<file path="config.mk">
export PLATFORM = asap7
export DESIGN_NAME = fetch_pred
export DESIGN_NICKNAME = d
export VERILOG_FILES = /design/src/rtl/fetch_pred_pkg.sv /design/src/rtl/fetch_btb.sv /design/src/rtl/fetch_pred.sv
export SDC_FILE = /design/constraint.sdc
export NUM_CORES = 2
export LEC_CHECK = 0
export ABC_AREA = 1
export BUFFER_PORTS_ARGS = -buffer_cell BUFx3_ASAP7_75t_R
export CORE_ASPECT_RATIO = 1.25
export CORE_MARGIN = 3
export CORE_UTILIZATION = 40
export CORNER = TC
export CTS_CLUSTER_DIAMETER = 10
export DETAILED_ROUTE_END_ITERATION = 8
export RECOVER_POWER = 100
export SLEW_MARGIN = 20
export SYNTH_ARGS = -nofsm -noshare
export SYNTH_HDL_FRONTEND = slang
export SYNTH_SLANG_ARGS = --single-unit
</file>
<file path="constraint.sdc">
# times in ps, capacitances in fF
create_clock -name clk -period 1455 [get_ports clk]
set_input_delay 145.5 -clock clk [delete_from_list [all_inputs] [get_ports clk]]
set_output_delay 145.5 -clock clk [all_outputs]
set_load 10 [all_outputs]
</file>
<file path="src/rtl/fetch_pred_pkg.sv">
// Shared fetch/branch-prediction types: branch kinds, BTB entry layout, counter helpers.
// BTB_DEF_* describe the default geometry; fetch_btb derives its own widths from ENTRIES.
package fetch_pred_pkg;

  typedef enum logic [1:0] {
    BR_COND = 2'b00,
    BR_JALR = 2'b01,
    BR_JAL  = 2'b11
  } br_type_t;

  localparam int BTB_DEF_ENTRIES = 16;
  localparam int BTB_DEF_IDX_W   = $clog2(BTB_DEF_ENTRIES);
  localparam int BTB_DEF_TAG_W   = 30 - BTB_DEF_IDX_W;

  typedef struct packed {
    logic                     valid;
    logic [BTB_DEF_TAG_W-1:0] tag;
    logic [29:0]              target;
    logic [1:0]               ctr;
  } btb_entry_t;

  function automatic logic [1:0] ctr_inc(input logic [1:0] c);
    return (c == 2'b11) ? c : c + 2'd1;
  endfunction

  function automatic logic [1:0] ctr_dec(input logic [1:0] c);
    return (c == 2'b00) ? c : c - 2'd1;
  endfunction

endpackage

</file>
<file path="src/rtl/fetch_btb.sv">
// Direct-mapped BTB with 2-bit counters. Read port: fetch word PC -> taken/target.
// Write port: execute word PC with kind/taken/target; updates on the clock edge.
module fetch_btb
  import fetch_pred_pkg::*;
#(
  parameter int ENTRIES      = 16,
  parameter bit PREDICT_JALR = 1'b0
) (
  input  logic        clk,
  input  logic        rst,
  input  logic [29:0] rd_pc,
  output logic        rd_taken,
  output logic [31:0] rd_target,
  input  logic        wr_en,
  input  br_type_t    wr_kind,
  input  logic [29:0] wr_pc,
  input  logic        wr_taken,
  input  logic [29:0] wr_target
);

  localparam int IW = $clog2(ENTRIES);
  localparam int TW = 30 - IW;

  logic          vld [ENTRIES];
  logic [1:0]    ctr [ENTRIES];
  logic [TW-1:0] tag [ENTRIES];
  logic [29:0]   tgt [ENTRIES];

  logic [IW-1:0] ri;
  logic [IW-1:0] wi;
  logic [TW-1:0] rt;
  logic [TW-1:0] wt;
  logic          w_hit;
  logic          kind_ok;
  logic          upd_take;
  logic          upd_dec;

  assign ri = rd_pc[IW-1:0];
  assign rt = rd_pc[29:IW];
  assign wi = wr_pc[IW-1:0];
  assign wt = wr_pc[29:IW];

  // Reads see pre-edge contents, so a same-cycle write returns old data.
  assign rd_taken  = vld[ri] & (tag[ri] == rt) & ctr[ri][1];
  assign rd_target = {tgt[ri], 2'b00};

  assign w_hit = vld[wi] & (tag[wi] == wt);

  always_comb begin
    kind_ok = 1'b0;
    unique case (1'b1)
      (wr_kind == BR_COND): kind_ok = 1'b1;
      (wr_kind == BR_JAL):  kind_ok = 1'b1;
      (wr_kind == BR_JALR): kind_ok = PREDICT_JALR;
      default:              kind_ok = 1'b0;
    endcase
  end

  assign upd_take = wr_en & wr_taken & kind_ok;
  assign upd_dec  = wr_en & ~wr_taken & (wr_kind == BR_COND) & w_hit;

  always_ff @(posedge clk or posedge rst) begin
    if (rst) begin
      for (int i = 0; i < ENTRIES; i++) begin
        vld[i] <= 1'b0;
        ctr[i] <= 2'b01;
      end
    end else if (upd_take) begin
      vld[wi] <= 1'b1;
      ctr[wi] <= w_hit ? ctr_inc(ctr[wi]) : 2'b10;
    end else if (upd_dec) begin
      ctr[wi] <= ctr_dec(ctr[wi]);
    end
  end

  // Tag/target need no reset: valid gates every use.
  always_ff @(posedge clk) begin
    if (upd_take) begin
      tag[wi] <= wt;
      tgt[wi] <= wr_target;
    end
  end

endmodule

</file>
<file path="src/rtl/fetch_pred.sv">
// Branch-predicting fetch stage: PC_f/PC_e, BTB lookup, execute-stage resolution.
// Ports: clk/rst, fetch_stall, branch inputs, i_addr/PC_f/PC_e, flush, mispredict_cnt.
module fetch_pred
  import fetch_pred_pkg::*;
#(
  parameter logic [31:0] RESET_PC     = 32'h8000_0000,
  parameter int          BTB_ENTRIES  = 16,
  parameter bit          PREDICT_JALR = 1'b0,
  parameter int          CNT_W        = 32
) (
  input  logic             clk,
  input  logic             rst,
  input  logic             fetch_stall,
  input  logic             is_br_type,
  input  br_type_t         br_type,
  input  logic             take_branch,
  input  logic [31:0]      rs1_data,
  input  logic [31:0]      imm_b,
  input  logic [31:0]      imm_i,
  input  logic [31:0]      imm_j,
  output logic [31:0]      i_addr,
  output logic [31:0]      PC_f,
  output logic [31:0]      PC_e,
  output logic             flush,
  output logic [CNT_W-1:0] mispredict_cnt
);

  logic        pred_taken_f;
  logic [31:0] pred_target_f;
  logic        pred_taken_e;
  logic [31:0] pred_target_e;
  logic        active;
  logic        taken;
  logic [31:0] target;
  logic        mispred;
  logic        redirect;
  logic [31:0] next_pc;

  fetch_btb #(
    .ENTRIES      (BTB_ENTRIES),
    .PREDICT_JALR (PREDICT_JALR)
  ) u_btb (
    .clk       (clk),
    .rst       (rst),
    .rd_pc     (PC_f[31:2]),
    .rd_taken  (pred_taken_f),
    .rd_target (pred_target_f),
    .wr_en     (active),
    .wr_kind   (br_type),
    .wr_pc     (PC_e[31:2]),
    .wr_taken  (taken),
    .wr_target (target[31:2])
  );

  // The instruction in execute during a flush cycle is dead.
  always_comb begin
    active = 1'b0;
    taken  = 1'b0;
    target = '0;
    if (is_br_type && !flush) begin
      case (br_type)
        BR_COND: begin
          active = 1'b1;
          taken  = take_branch;
          target = PC_e + imm_b;
        end
        BR_JAL: begin
          active = 1'b1;
          taken  = 1'b1;
          target = PC_e + imm_j;
        end
        BR_JALR: begin
          active = 1'b1;
          taken  = 1'b1;
          target = (rs1_data + imm_i) & ~32'd1;
        end
        default: ;
      endcase
    end
  end

  assign mispred  = (taken != pred_taken_e)
                  | (taken & (target != pred_target_e));
  assign redirect = active & mispred;

  always_comb begin
    if (redirect)
      next_pc = taken ? target : PC_e + 32'd4;
    else
      next_pc = pred_taken_f ? pred_target_f : PC_f + 32'd4;
  end

  always_ff @(posedge clk or posedge rst) begin
    if (rst) begin
      PC_f           <= RESET_PC;
      PC_e           <= '0;
      pred_taken_e   <= 1'b0;
      pred_target_e  <= '0;
      flush          <= 1'b1;
      mispredict_cnt <= '0;
    end else begin
      if (redirect || !fetch_stall)
        PC_f <= next_pc;
      PC_e          <= PC_f;
      pred_taken_e  <= pred_taken_f;
      pred_target_e <= pred_target_f;
      flush         <= redirect;
      if (redirect && !(&mispredict_cnt))
        mispredict_cnt <= mispredict_cnt + 1'b1;
    end
  end

  assign i_addr = PC_f;

endmodule

</file>
== Yosys cells after proc, flatten, opt, wreduce, memory -nomap -nowiden ==
Memories as Yosys holds them, arrays and structs flattened.
Index checks and enable logic that the tools add are counted.

* Add/subtract/negate cells: 8
* Order comparisons: 3
* Eq/ne operators: 7
* Mux-type cells: 35
* Bitwise logic cells: 15
* Reductions and logical operators: 14

{| class="wikitable"
|+ Operator list
! kind !! number
|-
| two-way mux 32 bit || 6
|-
| adder 32 bit || 3
|-
| case mux 32 bit (3 select lines) || 1
|-
| adder 32 x 3 -> 32 bit, second input constant || 2
|-
| bitwise mux 32 bit || 2
|-
| equality test 26 bit || 2
|-
| adder 32 x 1 -> 32 bit, second input constant || 1
|-
| != test 32 bit || 1
|-
| AND reduction 32 bit || 1
|-
| binary-select mux 2 bit (select 4 bit) || 2
|-
| two-way mux 2 bit || 8
|-
| OR 16 bit || 1
|-
| two-way mux 1 bit || 11
|-
| bitwise AND 1 bit || 10
|-
| greater-or-equal comparator 5 bit, second input constant || 2
|-
| inverter 4 -> 5 bit || 2
|-
| binary-select mux 1 bit (select 4 bit) || 2
|-
| demux 2 bit (select 4 bit) || 1
|-
| < comparator 5 x 1 -> 1 bit, second input constant || 1
|-
| demux 1 bit (select 4 bit) || 1
|-
| equality test 2 bit, second input constant || 2
|-
| zero test 2 bit || 2
|-
| OR reduction 2 bit || 2
|-
| logical AND 1 bit || 3
|-
| other kinds (11) || 13
|}

* Bits in registers: 176
* Memory bits (writable): 896
* Bits of input ports: 135
* Output and inout port bits: 129
* Logic and storage cells: 122
* Memories kept: 2

{| class="wikitable"
|+ Memories
! name !! words !! bits a word !! rd ports !! clocked after Yosys merged registers in !! wr ports !! RTL line !! RTL
|-
| u_btb.tgt || 16 || 30 || 1 || 0 || 1 || fetch_btb.sv:27 || <nowiki>logic [29:0] tgt [ENTRIES];</nowiki>
|-
| u_btb.tag || 16 || 26 || 2 || 0 || 1 || fetch_btb.sv:26 || <nowiki>logic [TW-1:0] tag [ENTRIES];</nowiki>
|}

== Logic depth before layout (Yosys ltp) ==
* Depth after elaboration: 10
* Depth in mapped cells: 28
* Depth with buffers taken out: 24

== By module ==
From an unflattened synthesis, not the netlist that was laid out.

* Cells, all modules: 8,486
* Area, all modules: 1,008.149 µm²

{| class="wikitable"
|+ By module, submodules not included
! module !! times used !! cells each !! area each (µm²) !! sequential area each (µm²)
|-
| fetch_btb || 1 || 6,288 || 763.977 || 279.469
|-
| fetch_pred || 1 || 2,198 || 244.171 || 49.280
|}

== Worst setup path after synthesis ==
OpenSTA, ideal clock, no wires.

* Path kind: in2reg
* Start: in br_type[0]
* End: reg mispredict_cnt[23]
* Library setup time: 22.8 ps
* Arrival: 720.5 ps
* Data required time: 1,432.2 ps
* Setup slack: 711.7 ps
* Stages: 26
* Buffers on the path: 6
* Path through: BUFx6f BUFx6f BUFx6f BUFx3 NAND3x1 NAND2x1 FAx1 INVx1 NAND2x1 AOI21x1 NOR2x1 OAI21x1 NAND2x1 XOR2x2 NOR2x1 NAND2x1 NOR2x1 NAND3x1 NOR2x1 NAND2x1 NOR3x1 AOI21x1 BUFx6f NAND2x2 BUFx12f OAI21x1

* Cells in the longest elaborated chain, start to end: 8
* Elaborated cells between the ends (all ways): 17
* Classes of those cells: eq/ne (4); mux (6); bitwise (3); reduce/logical (4)

{| class="wikitable"
|+ Ends and longest elaborated chain
! item !! RTL line !! RTL
|-
| start: declaration || fetch_pred.sv:15 || <nowiki>input br_type_t br_type,</nowiki>
|-
| equality test 2 x 1 -> 1 bit (tied with other cells) || - ||
|-
| case mux 32 bit (3 select lines) or OR reduction 2 bit (tied branches) || - ||
|-
| two-way mux 32 bit or case mux 1 bit (2 select lines) (tied branches) || fetch_pred.sv:60, fetch_pred.sv:61 ||
|-
| != test 32 bit or two-way mux 1 bit (tied branches) || fetch_pred.sv:83, fetch_pred.sv:60 ||
|-
| bitwise AND 1 bit or != test 1 bit (tied branches) || fetch_pred.sv:83, fetch_pred.sv:82 ||
|-
| OR 1 bit || fetch_pred.sv:83 || <nowiki>| (taken & (target != pred_target_e));</nowiki>
|-
| bitwise AND 1 bit * || fetch_pred.sv:84 || <nowiki>assign redirect = active & mispred;</nowiki>
|-
| net redirect || fetch_pred.sv:36 || <nowiki>logic redirect;</nowiki>
|-
| logical AND 1 bit * || fetch_pred.sv:108 || <nowiki>if (redirect && !(&mispredict_cnt))</nowiki>
|-
| end signal: assignment || fetch_pred.sv:109 || <nowiki>mispredict_cnt <= mispredict_cnt + 1'b1;</nowiki>
|-
| end: declaration || fetch_pred.sv:25 || <nowiki>output logic [CNT_W-1:0] mispredict_cnt</nowiki>
|}

Mark *: on every way through the listed nets, which the timed path passes. The rest lies on a longest branch.
A chain may end at the register's enable or synchronous reset.

== Worst setup path after layout ==
* Start: reg PC_f[2]
* End: reg PC_f[18]

* Cells in the longest elaborated chain, start to end: 8
* Elaborated cells between the ends (all ways): 15
* Classes of those cells: add/sub (1); eq/ne (1); mux (8); bitwise (3); memory (2)

{| class="wikitable"
|+ Ends and longest elaborated chain
! item !! RTL line !! RTL
|-
| start: declaration || fetch_pred.sv:22 || <nowiki>output logic [31:0] PC_f,</nowiki>
|-
| start signal: assignment || fetch_pred.sv:103 || <nowiki>PC_f <= next_pc;</nowiki>
|-
| parallel branches: the longest is 6 deep, another holds memory (16 x 26 bit) || - ||
|-
| two-way mux 32 bit * || fetch_pred.sv:90 || <nowiki>next_pc = pred_taken_f ? pred_target_f : PC_f + 32'd4;</nowiki>
|-
| two-way mux 32 bit * || fetch_pred.sv:87 || <nowiki>if (redirect)</nowiki>
|}

Every way passes the cells marked *. The select of a mux whose other input is x is not followed.

==> reports/results.tsv <==
stage	metric	value	unit
run_status	outcome	finished, violations left	
run_status	violations	max-capacitance violations, max-slew violations	
die	fp-row-count	201	
placed_design	dp_hpwl	19700	µm
synth	avgSynthCellArea	0.120	µm²
timing	hold_viol_final	0	
synth	netlist_top_cells_area	DFFHQNx1, AO21x1, NOR2x1	
synth	syn-cell-area	953	µm²
flow_run	maxCapViolCount	3	
clock_network	root_buffer	BUFx16f	
synth	synth-seq-cells	1072	
critical_path	critPathLaunchType	register	
critical_path	path_buf_inv	5	
timing	whs	56.7	ps
clock_network	clk_path_buf_depth	3	
synth	synth_ff_type	DFFHQNx1	
layout	area_delta_synth_final	4.24	%
synth	synth_commonest_cells	AO21x1, NOR2x1, INVx1, DFFHQNx1, BUFx2	
die	die_x	49.6	µm
placed_design	gp_congestion	0.614	
synth	synth_top_area_frac	0.274	
timing	slew_headroom	-0.862	
layout	design_area	993	µm²
critical_path	path_class	register to register	
layout	multi_input_area	532	µm²
grt	grt_pass1_wl	41600	µm
layout	n_antenna_cell	0	
detailed_routing	dr.pass1.iters	4	
die	die-area	3010	µm²
detailed_routing	num_vias	71949	
critical_path	end_kind	register	
timing	clock-skew-final	13.2	ps
timing	slew_violations	1119	
clock_network	post-cts-setup-buffers	0	
timing	setup_viol_count_final	0	
pwr	p_leak	0.778	µW
critical_path	path_cells	INVx1 > NOR2x1 > INVx4 > BUFx2 > OA21x2 > OA211x2 > OR4x1 > AOI21x1 > NAND2x1 > NOR2x1 > NAND3x1 > BUFx2 > INVx2 > NAND2x1 > NOR2x1 > AOI21x1 > NAND2x1 > OA21x2	
grt	overflow	0	
synth	ys_warn_count	1	
clock_network	cts.sinks	1072	
clock_network	clkSlewWorstSetupHoldPaths	18	ps
die	die_h	60.6	µm
detailed_routing	ant_nets	0	
critical_path	critical-path-top-delay-family	buffers and inverters	
critical_path	slowest_stage	INVx1	
critical_path	worstPathMaxFanout	42	
timing	setup_tns	0	ps
critical_path	worst_ep_required_time	1548	ps
synth	async_flop_share	0.164	
detailed_routing	wire_per_inst	3.54	µm
pwr	powerDensity	5290	nW/µm²
detailed_routing	totalWireLength	29900	µm
grt	grt_max_degree	107	
detailed_routing	viasPerCell	8.51	
layout	fin_nets	8036	
clock_network	cts_max_level	2	
die	core	2360	µm²
clock_network	postCtsHoldBufs	0	
layout	fillers	11645	
clock_network	post_cts_resized	0	
die	start_util	0.403	
pwr	ir_drop	2.77	mV
timing	fin_crit	1203	ps
critical_path	arrival	1296	ps
synth	yosysMostFrequentCell	AO21x1	
timing	rsz0062_at_grt	false	
timing	tightestPinTransition	596	ps
synth	netlist_instances	7908	
detailed_routing	drc	0	
layout	drive_above_1_share	0.173	
timing	period_share	0.827	
synth	yosysTopAreaCell	DFFHQNx1	
grt	grt_use_total	0.114	
critical_path	max_stage_delay	164	ps
synth	synth_cell_type_count	45	
clock_network	cts_inserted_buffers	60	
layout	seq_area	328	µm²
clock_network	cts_tree	built	
clock_network	clock_latency	106	ps
hold_path	hp-class	register to register	
die	pin_count	264	
placed_design	placed_area	962	µm²
grt	grt_pass1_vias	62093	
detailed_routing	drt_iter0_markers	1643	
synth	seq_area_frac_synth	0.344	
placed_design	portBuffers	263	
timing	clock.fmax	0.831	GHz
[registers in the layout, summed over array words and instances, names as in the netlist]
register / flops
PC_e: 32
PC_f: 32
flush: 1
mispredict_cnt: 32
pred_taken_e: 1
pred_target_e: 30
u_btb.ctr: 32
u_btb.tag: 416
u_btb.tgt: 480
u_btb.vld: 16
[final timing paths]
check                           startpoint            endpoint  slack [ps]  cells after the start
worst min-delay path               PC_f[0]             PC_f[0]          57                      1
worst max register to register     PC_f[2]            PC_f[18]         252                     18
worst min register to register     PC_f[0]             PC_f[0]          57                      1
max in group asynchronous              rst        u_btb.ctr[0]        1057                      3
min in group asynchronous              rst  mispredict_cnt[30]         117                      2
worst max-delay path               PC_f[2]            PC_f[18]         252                     18
[cells in the final DEF, fill, tap and decap left out, types with 136 or more instances in the layout]
cell,n
XOR2x2,136
OA21x2,363
INVx1,962
BUFx2,189
AOI21x1,366
AO22x1,200
OAI21x1,379
AO21x1,1339
TIEHIx1,176
DFFHQNx1,896
AND2x2,200
BUFx3,193
AO221x1,139
NAND2x1,367
NOR2x1,1176
DFFASRHQNx1,176
[metal layers]
metal	wire length, µm	global-route usage	part of all wire	vias to the layer above
M7	0	0	0	-
M6	0	0	0	0
M5	1040	0.0255	0.035	6
M4	3330	0.0317	0.11	484
M3	14900	0.244	0.50	4744
M2	10600	0.248	0.36	40750
M1	-	-	-	25965
[layout make-up]
| type | count | share of cell area |
|---|---|---|
| timing repair buffer | 396 | 0.0337 |
| clock buffer | 84 | 0.0300 |
| tap | 503 | 0.0148 |
| sequential | 1072 | 0.330 |
| clock inverter | 28 | 0.00523 |
| multi-input combinational | 5225 | 0.536 |
| inverter | 968 | 0.0428 |
| tie | 176 | 0.00775 |
[cells by family after synthesis]
group,Yosys count,synth area share
compound gates,2954,0.326
xor+xnor,155,0.0261
fa+ha+maj,5,0.000842
buf+inv,1610,0.0971
flops,1072,0.344
other cells,1,0.0000459
simple gates,2111,0.205
[per-stage QoR]
stage	power (µW)	utilization	setup WS [ps]	instances
finish	5250	0.420	252	8452
global route	5390	0.420	245	8452
CTS	5220	0.421	474	8446
detailed placement	4420	0.407	355	8334
global placement	4410	0.407	358	8334
floorplan	3980	-	611	8083
[where the power goes]
part,leakage [µW],switching (µW),internal [µW]
combinational,0.499,1430,1230
clock,0.0527,347,471
sequential,0.227,284,1490
Note: power is estimated with default switching activity, not from simulation.
